===== config.mk =====
export PLATFORM = asap7
export DESIGN_NAME = dmtd_phase_meter
export DESIGN_NICKNAME = d
export VERILOG_FILES = /design/src/rtl/dmtd_phase_meter.sv
export SDC_FILE = /design/constraint.sdc
export NUM_CORES = 1
export LEC_CHECK = 0
export BUFFER_PORTS_ARGS = -buffer_cell BUFx4_ASAP7_75t_R
export CORE_MARGIN = 1
export CORE_UTILIZATION = 25
export CORNER = WC
export DETAILED_ROUTE_END_ITERATION = 10
export PLACE_DENSITY_LB_ADDON = 0.3
export SLEW_MARGIN = 10
export SYNTH_ARGS = -nofsm -noshare
export SYNTH_HDL_FRONTEND = slang
export SYNTH_SLANG_ARGS = --single-unit

===== constraint.sdc =====
# times in ps, capacitances in fF
create_clock -name clk -period 920 [get_ports clk]
set_input_delay 138 -clock clk [delete_from_list [all_inputs] [get_ports clk]]
set_output_delay 138 -clock clk [all_outputs]
set_load 5 [all_outputs]

===== src/rtl/dmtd_phase_meter.sv =====
// Multi-channel DMTD phase meter: synchronised beats, per-channel ref->ch distance, round-robin result stream.
// Optional input deglitch filter is built when DMTD_DEGLITCH_EN is defined.
`timescale 1ns/1ps
module dmtd_phase_meter #(
  parameter int SYNC_DEPTH   = 3,
  parameter int NUM_CH       = 2,
  parameter int CNT_W        = 16,
  parameter int DEGLITCH_LEN = 4,
  localparam int CH_W        = (NUM_CH > 1) ? $clog2(NUM_CH) : 1
) (
  input  logic              clk,
  input  logic              rst_n,
  input  logic              enable,
  input  logic              ref_clk_async,
  input  logic [NUM_CH-1:0] ch_clk_async,
  output logic [NUM_CH-1:0] xor_out,
  output logic              out_valid,
  input  logic              out_ready,
  output logic [CH_W-1:0]   out_ch,
  output logic [CNT_W-1:0]  out_phase,
  output logic [CNT_W-1:0]  ref_period,
  output logic [NUM_CH-1:0] overrun
);

  localparam int NIN = NUM_CH + 1;
  localparam logic [CNT_W-1:0] CNT_MAX  = {CNT_W{1'b1}};
  localparam logic [CH_W:0]    NUM_CH_V = (CH_W+1)'(NUM_CH);

  typedef enum logic {ST_IDLE = 1'b0, ST_ARMED = 1'b1} state_t;

  if (SYNC_DEPTH < 2 || NUM_CH < 1 || NUM_CH > 16 || DEGLITCH_LEN < 1) begin : g_param_check
    $error("dmtd_phase_meter: illegal parameter set");
  end

  // Bit 0 of every input vector is the reference beat, bits 1.. the channels.
  logic [NIN-1:0] sync_r [SYNC_DEPTH];
  logic [NIN-1:0] filt_s;
  logic [NIN-1:0] filt_nxt_s;
  logic [NIN-1:0] prev_r;
  logic [NIN-1:0] rise_s;
  logic [NUM_CH-1:0] xor_r;

  // Input synchroniser chains
  always_ff @(posedge clk or negedge rst_n) begin
    if (!rst_n) begin
      for (int s = 0; s < SYNC_DEPTH; s++) sync_r[s] <= {NIN{1'b0}};
    end else begin
      sync_r[0] <= {ch_clk_async, ref_clk_async};
      for (int s = 1; s < SYNC_DEPTH; s++) sync_r[s] <= sync_r[s-1];
    end
  end

`ifdef DMTD_DEGLITCH_EN
  localparam int DG_W = $clog2(DEGLITCH_LEN + 1);
  logic [NIN-1:0]  filt_r;
  logic [DG_W-1:0] dg_cnt_r     [NIN];
  logic [DG_W-1:0] dg_cnt_nxt_s [NIN];

  // Accept a new level only after DEGLITCH_LEN consecutive samples disagree with the filtered one
  always_comb begin
    filt_nxt_s = filt_r;
    for (int k = 0; k < NIN; k++) begin
      dg_cnt_nxt_s[k] = {DG_W{1'b0}};
      if (sync_r[SYNC_DEPTH-1][k] != filt_r[k]) begin
        if (dg_cnt_r[k] == DG_W'(DEGLITCH_LEN - 1)) begin
          filt_nxt_s[k] = sync_r[SYNC_DEPTH-1][k];
        end else begin
          dg_cnt_nxt_s[k] = dg_cnt_r[k] + DG_W'(1);
        end
      end else begin
        dg_cnt_nxt_s[k] = {DG_W{1'b0}};
      end
    end
  end

  // Deglitch filter state
  always_ff @(posedge clk or negedge rst_n) begin
    if (!rst_n) begin
      filt_r <= {NIN{1'b0}};
      for (int k = 0; k < NIN; k++) dg_cnt_r[k] <= {DG_W{1'b0}};
    end else begin
      filt_r <= filt_nxt_s;
      for (int k = 0; k < NIN; k++) dg_cnt_r[k] <= dg_cnt_nxt_s[k];
    end
  end

  assign filt_s = filt_r;
`else
  assign filt_s     = sync_r[SYNC_DEPTH-1];
  assign filt_nxt_s = sync_r[SYNC_DEPTH-2];
`endif

  // Edge register; xor_out is registered from next-cycle filtered levels so it tracks filt_s exactly
  always_ff @(posedge clk or negedge rst_n) begin
    if (!rst_n) begin
      prev_r <= {NIN{1'b0}};
      xor_r  <= {NUM_CH{1'b0}};
    end else begin
      prev_r <= filt_s;
      xor_r  <= filt_nxt_s[NIN-1:1] ^ {NUM_CH{filt_nxt_s[0]}};
    end
  end

  assign rise_s = filt_s & ~prev_r;

  logic              ref_rise_s;
  logic [NUM_CH-1:0] ch_rise_s;
  assign ref_rise_s = enable & rise_s[0];
  assign ch_rise_s  = rise_s[NIN-1:1] & {NUM_CH{enable}};

  // Every ref strobe restarts all channels, so one counter serves phase and period alike.
  logic [CNT_W-1:0] cnt_r;
  logic [CNT_W-1:0] period_r;
  logic             ref_seen_r;

  // Saturating distance counter and reference period capture
  always_ff @(posedge clk or negedge rst_n) begin
    if (!rst_n) begin
      cnt_r      <= {CNT_W{1'b0}};
      period_r   <= {CNT_W{1'b0}};
      ref_seen_r <= 1'b0;
    end else if (!enable) begin
      cnt_r      <= {CNT_W{1'b0}};
      ref_seen_r <= 1'b0;
    end else if (ref_rise_s) begin
      cnt_r      <= CNT_W'(1);
      ref_seen_r <= 1'b1;
      if (ref_seen_r) period_r <= cnt_r;
    end else if (cnt_r != CNT_MAX) begin
      cnt_r <= cnt_r + CNT_W'(1);
    end
  end

  state_t            state_r     [NUM_CH];
  state_t            state_nxt_s [NUM_CH];
  logic [NUM_CH-1:0] cap_s;
  logic [CNT_W-1:0]  cap_val_s   [NUM_CH];

  // Per-channel IDLE/ARMED next state and capture decision
  always_comb begin
    cap_s = {NUM_CH{1'b0}};
    for (int i = 0; i < NUM_CH; i++) begin
      state_nxt_s[i] = state_r[i];
      cap_val_s[i]   = cnt_r;
      if (!enable) begin
        state_nxt_s[i] = ST_IDLE;
      end else begin
        case (state_r[i])
          ST_IDLE: begin
            if (ref_rise_s && ch_rise_s[i]) begin
              cap_s[i]     = 1'b1;
              cap_val_s[i] = {CNT_W{1'b0}};
            end else if (ref_rise_s) begin
              state_nxt_s[i] = ST_ARMED;
            end else begin
              state_nxt_s[i] = ST_IDLE;
            end
          end
          ST_ARMED: begin
            if (ch_rise_s[i]) begin
              cap_s[i]       = 1'b1;
              state_nxt_s[i] = ref_rise_s ? ST_ARMED : ST_IDLE;
            end else begin
              state_nxt_s[i] = ST_ARMED;
            end
          end
          default: state_nxt_s[i] = ST_IDLE;
        endcase
      end
    end
  end

  // Channel state registers
  always_ff @(posedge clk or negedge rst_n) begin
    if (!rst_n) begin
      for (int i = 0; i < NUM_CH; i++) state_r[i] <= ST_IDLE;
    end else begin
      for (int i = 0; i < NUM_CH; i++) state_r[i] <= state_nxt_s[i];
    end
  end

  logic [NUM_CH-1:0] pend_r;
  logic [NUM_CH-1:0] ovr_r;
  logic [CNT_W-1:0]  pend_val_r [NUM_CH];
  logic [NUM_CH-1:0] avail_s;
  logic [CH_W-1:0]   last_r;
  logic [CH_W-1:0]   gnt_idx_s;
  logic [CH_W:0]     pos_s;
  logic              gnt_any_s;
  logic              load_s;
  logic              gnt_s;
  logic              out_valid_r;
  logic [CH_W-1:0]   out_ch_r;
  logic [CNT_W-1:0]  out_phase_r;

  assign avail_s = pend_r & {NUM_CH{enable}};
  assign load_s  = ~out_valid_r | out_ready;
  assign gnt_s   = gnt_any_s & load_s;

  // Round robin: first available channel after the last granted one
  always_comb begin
    gnt_any_s = 1'b0;
    gnt_idx_s = last_r;
    pos_s     = {(CH_W+1){1'b0}};
    for (int k = 0; k < NUM_CH; k++) begin
      pos_s = {1'b0, last_r} + (CH_W+1)'(k + 1);
      if (pos_s >= NUM_CH_V) begin
        pos_s = pos_s - NUM_CH_V;
      end else begin
        pos_s = pos_s;
      end
      if (!gnt_any_s && avail_s[pos_s[CH_W-1:0]]) begin
        gnt_any_s = 1'b1;
        gnt_idx_s = pos_s[CH_W-1:0];
      end else begin
        gnt_any_s = gnt_any_s;
      end
    end
  end

  // Pending buffer; a capture racing a grant of the same channel keeps the new value without overrun
  always_ff @(posedge clk or negedge rst_n) begin
    if (!rst_n) begin
      pend_r <= {NUM_CH{1'b0}};
      ovr_r  <= {NUM_CH{1'b0}};
      for (int i = 0; i < NUM_CH; i++) pend_val_r[i] <= {CNT_W{1'b0}};
    end else begin
      for (int i = 0; i < NUM_CH; i++) begin
        if (!enable) begin
          pend_r[i] <= 1'b0;
          ovr_r[i]  <= 1'b0;
        end else if (cap_s[i]) begin
          pend_r[i]     <= 1'b1;
          pend_val_r[i] <= cap_val_s[i];
          if (pend_r[i] && !(gnt_s && gnt_idx_s == CH_W'(i))) ovr_r[i] <= 1'b1;
        end else if (gnt_s && gnt_idx_s == CH_W'(i)) begin
          pend_r[i] <= 1'b0;
        end
      end
    end
  end

  // Output register: reloads when empty or when the current beat is accepted
  always_ff @(posedge clk or negedge rst_n) begin
    if (!rst_n) begin
      out_valid_r <= 1'b0;
      out_ch_r    <= {CH_W{1'b0}};
      out_phase_r <= {CNT_W{1'b0}};
      last_r      <= CH_W'(NUM_CH - 1);
    end else if (load_s) begin
      if (gnt_any_s) begin
        out_valid_r <= 1'b1;
        out_ch_r    <= gnt_idx_s;
        out_phase_r <= pend_val_r[gnt_idx_s];
        last_r      <= gnt_idx_s;
      end else begin
        out_valid_r <= 1'b0;
      end
    end
  end

  assign xor_out    = xor_r;
  assign out_valid  = out_valid_r;
  assign out_ch     = out_ch_r;
  assign out_phase  = out_phase_r;
  assign ref_period = period_r;
  assign overrun    = ovr_r;

endmodule


==> reports/results.ini, run 1 <==
[status]
run_status = complete, no violations

[worst_setup_path]
rr_startpoint = cnt_r[0]
crit_path_end_kind = register
rr_worst_depth = 4
r2r_setup_slack_ps = 471
critPathArrivalTime_ps = 520
crit_type = reg -> reg
worstSetupStartpointType = register
cp_max_fo = 9
required_ps = 990
crit_buf_inv = 0
critPathTopFamily = simple AND/OR/NAND/NOR gates
worstPathCellList = OR4x1 -> NOR3x1 -> AND2x4 -> OA211x2
slowest_delay_ps = 139
slowest_stage = DFFASRHQNx1
worstSetupPathDepth = 4
worstReg2RegEnd = cnt_r[8]

[hold_path]
whs_path_depth = 1
worstHoldStart = ref_clk_async
hold_class = in -> reg
hold-path-endpoint = sync_r[6]

[floorplanning]
start_util_pct = 25.5
coreArea_sq_um = 293
io_pins = 45
dieArea_sq_um = 372
rows = 63
fp.dieW_um = 19.3
fp.dieH_um = 19.3

[global_routing]
grt_pass1_wl_um = 2180
grt_use_total_pct = 4.58
gr-total-overflow = 0
grt_max_degree = 55
grt_pass1_vias = 3985

[detailed_routing]
wirelength_um = 1340
antenna_left = 0
drc = 0
first_pass_iters = 3
drt_iter0_drc = 83
wl_per_cell_um = 1.85
vias = 4470
vias_per_cell = 6.15

[run]
max_cap_viol_count = 0

[timing]
grt_setup_unrepaired = no
fin_crit_sh_pct = 48.9
slew_violations = 0
fin_crit_ps = 449
setup_viol = 0
setup_slack_ps = 471
fin_setup_tns_ps = 0
tightest_slew_ps = 234
fin_worst_skew_ps = 7.08
max_freq_mhz = 2230
relSlewSlack_pct = 26.8
hold_violations = 0

[power_and_ir_drop]
leakage_nw = 724
powerDensity_mw_per_mm2 = 3670
irDropWorstVdd_mv = 0.812

[synthesis]
netlist_top_cells_area = DFFASRHQNx1 (53%), OAI21x1 (5.9%), AO31x2 (5.0%)
synth.cell_area_sq_um = 74.8
ys_async_sr_fraction_pct = 100
ys_ff_latch = 104
synth.top_cell.area_share_pct = 52.7
syn_inst = 477
syn_avg_cell_area_sq_um = 0.157
synth.distinct_cells = 34
ys_seq_area_share_pct = 52.7
synth_top_cell_by_area = DFFASRHQNx1
yosysWarnings = 1
synth_common_cells = DFFASRHQNx1 (104), INVx1 (80), OAI21x1 (38)
synth-main-ff-cell = DFFASRHQNx1
post-synth-top-count-cell = DFFASRHQNx1

[clocking]
cts_tree = done
holdBufCountCts = 0
cts_setup_buffers = 0
clkLatencyLatePin_ps = 98
clk_path_buf_depth = 2
cts_sinks = 104
cts_buffers = 9
root_buffer = BUFx4
cts_resized = 0
clk_pin_slew_ps = 45
htree_num_levels = 3

[layout]
nNetsFinal = 603
drive_gt1_share_pct = 22.8
final_area_sq_um = 86.7
area_growth_pct = 16.0
antenna_cells = 0

[placed_design]
portBuffers = 44
routabilityCongestion = 0.553
dp_slack_ps = 371
place_area_sq_um = 84.2
dp_hpwl_um = 973

==> stage by stage <==
stage               utilization [%]  instances  hold slack (ps)  total power [mW]
floorplan                         -        580             67.2             0.224
global placement               28.8        711             68.0             0.258
detailed placement             28.8        711             67.9             0.258
CTS                            29.6        727             39.6             0.322
global route                   29.6        727             34.2             0.332
finish                         29.6        727             44.5             0.318
==> flip-flops by register name, summed over array words and instances (netlist names), 2 cells and up <==
signal      flops
pend_r          2
xor_out         2
overrun         2
ref_period     16
state_r         2
filt_nxt_s      3
filt_s          3
cnt_r          16
sync_r          3
out_phase      16
prev_r          3
pend_val_r     32
==> cells in the final DEF (no fill, tap or decap), drive strengths merged <==
| cell | count |
|---|---|
| DFFASRHQN | 104 |
| TIEHI | 104 |
| INV | 82 |
| BUF | 63 |
| OAI21 | 38 |
| OR3 | 28 |
| AND2 | 27 |
| OR4 | 21 |
| AO31 | 16 |
| OAI22 | 16 |
| NAND2 | 15 |
| OA21 | 15 |
| AND3 | 13 |
| NOR2 | 8 |
| AOI21 | 8 |
| AO21 | 8 |
| OA211 | 5 |
| AO221 | 4 |
| AND4 | 4 |
| AO32 | 3 |
| OR2 | 3 |
| XOR2 | 2 |
| MAJ | 2 |
| NOR3 | 2 |
| OR5 | 2 |
| AOI211 | 2 |
| AND5 | 2 |
| CKINVDC | 2 |
| AO22 | 1 |
| NAND3 | 1 |
==> kinds of logic (layout without fill, tap and decap cells) <==
| kind of cell | Yosys count | after routing | synth area share [%] |
|---|---|---|---|
| AND/OR/NAND/NOR | 126 | 126 | 15.8 |
| other | 1 | 104 | 0.0585 |
| AO/OA/AOI/OAI | 116 | 116 | 20.9 |
| adder cells (fa/ha/maj) | 2 | 2 | 0.351 |
| flip-flops | 104 | 104 | 52.7 |
| XOR/XNOR | 2 | 2 | 0.429 |
| buffers and inverters | 126 | 147 | 9.71 |
==> worst max-delay path by stage <==
| stage | from | end | slack (ps) |
|---|---|---|---|
| global route | cnt_r[0] | cnt_r[8] | 462 |
| floorplan | enable | overrun[1] | 487 |
| global placement | enable | overrun[0] | 373 |
| CTS | cnt_r[1] | cnt_r[8] | 472 |
| detailed placement | enable | overrun[0] | 371 |
| finish | cnt_r[0] | cnt_r[8] | 471 |
==> cell type report <==
cell class / count / area [sq um]
well taps: 126 / 3.67
repair buffers: 50 / 5.00
flip-flops and latches: 104 / 39.4
inverters: 81 / 3.57
fillers: 1390 / 206
clock buffers: 13 / 1.71
clock inverters: 3 / 0.729
tie cells: 104 / 4.55
multi-input cells: 246 / 28.0
==> power breakdown <==
| part | internal, mW | switching, mW | total [mW] |
|---|---|---|---|
| sequential | 0.114 | 0.0142 | 0.128 |
| clock | 0.0292 | 0.0351 | 0.0643 |
| combinational | 0.0597 | 0.0657 | 0.126 |
==> per-layer routing <==
metal / routed length (um) / vias to the layer above / part of all wire (%) / global-route usage [%]
M1: - / 1719 / - / -
M2: 649 / 2589 / 48 / 12.0
M3: 588 / 136 / 44 / 8.07
M4: 74 / 26 / 5.5 / 1.49
M5: 29 / 0 / 2.2 / 1.08
M6: 0 / 0 / 0 / 0
M7: 0 / - / 0 / 0
(Power assumes the default switching activity.)
==> inputs of run 2 (changes only) <==
Clock period 920 ps to 430 ps, I/O delays scaled along.
==> run 2 against run 1 <==
Net effect: sequential share of layout area fell by 1.0 points; sequential cell count is the same; wire length increased by 1.3%; highest routed layer unchanged; critical endpoint is now cnt_r[15]; utilization rose by 0.67 points; critical path type unchanged; register-to-register slack worse by 440 ps; via count grew 4.0%; final cell count increased by 4.4%.
==> reports/results.ini, run 2 (same netlist as run 1, synthesis figures left out) <==
[status]
run_status = complete, no violations

[worst_setup_path]
worstPathCellList = OR4x1 -> OR3x1 -> OR5x1 -> AOI21x1
crit_buf_inv = 0  ; unchanged
worstSetupStartpointType = register
required_ps = 497  ; -494 ps
worstSetupPathDepth = 4  ; unchanged
slowest_delay_ps = 105  ; -34 ps
slowest_stage = OR4x1
crit_type = reg -> reg
critPathTopFamily = simple AND/OR/NAND/NOR gates
cp_max_fo = 9  ; unchanged
rr_worst_depth = 4  ; unchanged
crit_path_end_kind = register
critPathArrivalTime_ps = 463  ; -57 ps

[power_and_ir_drop]
powerDensity_mw_per_mm2 = 7590  ; +110%
leakage_nw = 771  ; +6.5%
irDropWorstVdd_mv = 1.48  ; +82%

[layout]
drive_gt1_share_pct = 26.7  ; +3.9 points
area_growth_pct = 18.6
final_area_sq_um = 88.6  ; +2.3%
fill_cells = 1404  ; +1.0%
final_cell_mix = DFFASRHQNx1 (104), TIEHIx1 (104), INVx1 (80), BUFx4 (53), OAI21x1 (38)
multi_input_area_sq_um = 28.0  ; unchanged
nNetsFinal = 635  ; +5.3%
largest_reg_flops = 32  ; unchanged
regMostFlops = pend_val_r
fin_util_pct = 30.2  ; +0.67 points
antenna_cells = 0  ; unchanged
seqCellArea_sq_um = 39.4  ; unchanged

[hold_path]
hold_class = in -> async

[clocking]
cts_tree = done
root_buffer = BUFx4
cts_resized = 0  ; unchanged
htree_num_levels = 3  ; unchanged
clk_pin_slew_ps = 44  ; about the same
clkLatencyLatePin_ps = 97  ; about the same
cts_sinks = 104  ; unchanged
clk_path_buf_depth = 2  ; unchanged
cts_buffers = 9  ; unchanged

[detailed_routing]
antenna_left = 0  ; unchanged
wirelength_um = 1360  ; +1.3%
wl_per_cell_um = 1.79  ; -2.9%
vias_per_cell = 6.12  ; -0.40%
vias = 4648  ; +4.0%
drc = 0  ; unchanged
first_pass_iters = 3  ; unchanged
drt_iter0_drc = 119  ; +43%

[timing]
grt_setup_unrepaired = no
tightest_slew_ps = 204  ; -29.7 ps
fin_worst_skew_ps = 6.73  ; -0.350 ps
fin_crit_sh_pct = 92.2  ; +43 points
fin_setup_tns_ps = 0  ; unchanged
setup_slack_ps = 33.6  ; -437 ps
max_freq_mhz = 2520  ; +13%
hold_violations = 0  ; unchanged
slew_violations = 0  ; unchanged
relSlewSlack_pct = 36.1  ; +9.3 points
fin_crit_ps = 396  ; -53.1 ps
setup_viol = 0  ; unchanged

[floorplanning]
start_util_pct = 25.5  ; unchanged
dieArea_sq_um = 372  ; unchanged
rows = 63  ; unchanged
io_pins = 45  ; unchanged
fp.dieW_um = 19.3  ; unchanged
coreArea_sq_um = 293  ; unchanged
fp.dieH_um = 19.3  ; unchanged

[placed_design]
portBuffers = 44  ; unchanged
dp_slack_ps = 37.8  ; -333 ps
routabilityCongestion = 0.570  ; +3.0%
place_area_sq_um = 86.3  ; +2.4%
dp_hpwl_um = 1010  ; +3.8%

[global_routing]
grt_pass1_wl_um = 2200  ; +1.3%
grt_max_degree = 49  ; -11%
grt_use_total_pct = 4.63  ; +0.048 points
gr-total-overflow = 0  ; unchanged
grt_pass1_vias = 4261  ; +6.9%

[run]
max_cap_viol_count = 0  ; unchanged

-- run 2: cell types whose count changed in the layout (fill, tap and decap cells not counted) --
cell	previous run	this run
BUFx2	5	30
BUFx3	0	5
BUFx5	0	3
BUFx8	1	0
CKINVDCx5p33	2	0
INVx3	1	2
INVx4	1	2
-- run 2: timing repair --
item                                   CTS  global route
endpoints found under the hold margin   12             0
hold buffers                             7             0
setup buffers                            0             0
-- run 2: layer usage --
layer | routed length (um) | GRT usage (%) | vias up
M1 | - | - | 1783
M2 | 663 | 12.2 | 2672
M3 | 591 | 8.13 | 166
M4 | 70 | 1.01 | 27
M5 | 34 | 1.47 | 0
M6 | 0 | 0 | 0
M7 | 0 | 0 | -
-- run 2: where the power goes --
group,switching (mW),internal (mW),total (mW)
registers,0.0285,0.243,0.272
clock network,0.0729,0.0569,0.130
logic,0.142,0.129,0.271
-- run 2: area by class of cell --
| class | instances | area share [%] |
|---|---|---|
| repair buffers | 82 | 8.50 |
| clock inverters | 3 | 0.280 |
| tie cells | 104 | 5.13 |
| inverters | 81 | 4.03 |
| multi-input cells | 246 | 31.6 |
| flip-flops and latches | 104 | 44.5 |
| clock buffers | 13 | 1.81 |
| well taps | 126 | 4.15 |
-- run 2: path summary, 6_finish.rpt --
path | start | to | slack (ps)
worst max register to register | cnt_r[0] | cnt_r[15] | 34
min in group clk | out_ready | out_valid | 10
worst min register to register | sync_r[8] | filt_nxt_s[2] | 67
max in group asynchronous | rst_n | pend_val_r[8] | 268
worst min-delay path | rst_n | ref_period[13] | 10
worst max-delay path | cnt_r[0] | cnt_r[15] | 34
-- run 2: stage by stage --
stage | hold slack [ps] | total power [mW] | std cells
finish | 9.78 | 0.673 | 759
detailed placement | 67.6 | 0.552 | 736
global placement | 67.4 | 0.551 | 736
CTS | 6.83 | 0.681 | 759
floorplan | 21.7 | 0.479 | 580
global route | 3.71 | 0.701 | 759
==> inputs of run 3 (changes only) <==
Settings changed: CAP_MARGIN set to 20, CORE_ASPECT_RATIO set to 1.5, PLACE_DENSITY set to 0.52, PLACE_DENSITY_LB_ADDON 0.3 to unset.
==> run 3 against run 2 <==
Net effect: count of clock-buffer cells in the layout is 1 lower; sequential power hardly changed; sequential share of layout area is 0.63 points lower; sequential cell count stayed put; clock power is 3% lower; clock skew is 0.32 ps higher; maximum frequency is 3.1% higher; critical path type unchanged; critical endpoint is now cnt_r[8]; highest routed layer unchanged.
==> reports/results.ini, run 3 (same netlist as run 1, synthesis figures left out) <==
[power_and_ir_drop]
irDropWorstVdd_mv = 1.79  ; +21%
leakage_nw = 778  ; +0.89%
powerDensity_mw_per_mm2 = 7450  ; -2.0%

[layout]
largest_reg_flops = 32  ; unchanged
regMostFlops = pend_val_r
area_growth_pct = 20.3
multi_input_area_sq_um = 28.0  ; unchanged
seqCellArea_sq_um = 39.4  ; unchanged
antenna_cells = 0  ; unchanged
nNetsFinal = 637  ; +0.31%
final_cell_mix = DFFASRHQNx1 (104), TIEHIx1 (104), INVx1 (80), BUFx4 (53), OAI21x1 (38)
fill_cells = 1429  ; +1.8%
drive_gt1_share_pct = 26.9  ; +0.23 points

[timing]
max_freq_mhz = 2600  ; +3.1%
fin_crit_sh_pct = 89.4  ; -2.7 points
tightest_slew_ps = 191  ; -13.0 ps
setup_viol = 0  ; unchanged
fin_worst_skew_ps = 7.05  ; +0.321 ps
whs_ps = 8.71  ; -1.07 ps
relSlewSlack_pct = 40.2  ; +4.1 points
hold_violations = 0  ; unchanged
fin_crit_ps = 385  ; -11.7 ps
slew_violations = 0  ; unchanged
grt_setup_unrepaired = no
fin_setup_tns_ps = 0  ; unchanged

[floorplanning]
start_util_pct = 25.3  ; -0.23 points
coreArea_sq_um = 296  ; +0.91%
dieArea_sq_um = 374  ; +0.38%
io_pins = 45  ; unchanged
rows = 78  ; +24%
fp.dieW_um = 16.1  ; -16%
fp.dieH_um = 23.2  ; +20%

[detailed_routing]
wirelength_um = 1340  ; -1.8%
antenna_left = 0  ; unchanged
vias = 4471  ; -3.8%
drc = 0  ; unchanged
vias_per_cell = 5.65  ; -7.7%
first_pass_iters = 4  ; +1
wl_per_cell_um = 1.69  ; -5.8%
drt_iter0_drc = 40  ; -66%

[global_routing]
use_m4_pct = 1.26  ; +0.25 points
use_m2_pct = 9.25  ; -3.0 points
gr-usage-m3_pct = 9.83  ; +1.7 points
grt_max_degree = 48  ; -2.0%
grt_use_total_pct = 4.54  ; -0.081 points
grt_pass1_wl_um = 2170  ; -1.6%
grt.busiest_layer = M3
gr-total-overflow = 0  ; unchanged
grt_pass1_vias = 4235  ; -0.61%

[worst_setup_path]
slowest_delay_ps = 99  ; -6 ps
slowest_stage = DFFASRHQNx1
required_ps = 502  ; +6 ps
crit_buf_inv = 0  ; unchanged
worstSetupStartpointType = register
critPathTopFamily = simple AND/OR/NAND/NOR gates
critPathArrivalTime_ps = 457  ; -6 ps
worstPathCellList = OR4x1 -> NOR3x1 -> AND2x4 -> OA211x2
cp_max_fo = 8  ; -1
crit_path_end_kind = register
crit_type = reg -> reg

[clocking]
htree_num_levels = 3  ; unchanged
cts_tree = done
cts_sinks = 104  ; unchanged
clkLatencyLatePin_ps = 100  ; +3 ps
cts_buffers = 9  ; unchanged
root_buffer = BUFx4
clk_pin_slew_ps = 43  ; about the same
clk_path_buf_depth = 2  ; unchanged

[placed_design]
routabilityCongestion = 0.536  ; -5.8%
dp_hpwl_um = 1030  ; +2.0%
portBuffers = 44  ; unchanged

[run]
max_cap_viol_count = 0  ; unchanged

[hold_path]
hold_class = in -> async

[status]
run_status = complete, no violations

run 3: changes by cell type in the layout (fill, tap and decap cells not counted), moves of 2 or more:
cell    delta
BUFx6f     +3
BUFx5      -2
BUFx2      +2
BUFx10     -2
run 3: per-stage QoR:
step                      util (%)  setup slack [ps]  cell area, sq um  power [mW]  cells
after floorplan                  -              23.3              79.3       0.479    580
after global placement        29.6              47.0              87.4       0.552    768
after detailed placement      29.6              45.0              87.4       0.553    768
after CTS                     30.4              42.2              89.9       0.679    791
after global routing          30.4              31.4              89.9       0.700    791
final                         30.4              45.4              89.9       0.669    791
run 3: worst reg2reg max path, delay by kind of cell, from the launching register on:
family | cells | stage delay [ps]
AO/OA/AOI/OAI | 1 | 40
flip-flops | 1 | 99
AND/OR/NAND/NOR | 3 | 219
run 3: per-layer routing:
layer | up-vias | share of wire (%) | routed length (um)
M7 | - | 0 | 0
M6 | 0 | 0 | 0
M5 | 0 | 2.9 | 39
M4 | 36 | 5.0 | 67
M3 | 134 | 54 | 727
M2 | 2514 | 37 | 500
M1 | 1787 | - | -
run 3: cell type report:
type                    count  share of cell area [%]
tie cells                 104                    5.06
repair buffers             84                    8.68
clock inverters             4                   0.697
inverters                  81                    3.97
well taps                 156                    5.06
multi-input cells         246                    31.2
clock buffers              12                    1.52
flip-flops and latches    104                    43.8
run 3: power breakdown:
part | leakage [nW] | switching (mW) | internal, mW | total [mW]
combinational | 516 | 0.143 | 0.129 | 0.273
clock | 30.5 | 0.0758 | 0.0501 | 0.126
sequential | 232 | 0.0273 | 0.243 | 0.271
run 3: final timing paths:
path                            slack [ps]  depth (start not counted)        endpoint       from
worst max-delay path                    45                          4        cnt_r[8]   cnt_r[0]
worst min-delay path                     9                          2       out_valid      rst_n
worst max register to register          45                          4        cnt_r[8]   cnt_r[0]
worst min register to register          67                          1   filt_nxt_s[0]  sync_r[6]
max in group asynchronous              277                          3  pend_val_r[18]      rst_n
min in group clk                        11                          3       out_valid  out_ready
run 3: repair_timing:
item,4_1_cts,5_1_grt
hold endpoints to repair,46,0
gates resized for setup,0,0
setup buffers,0,0
hold buffers,7,0
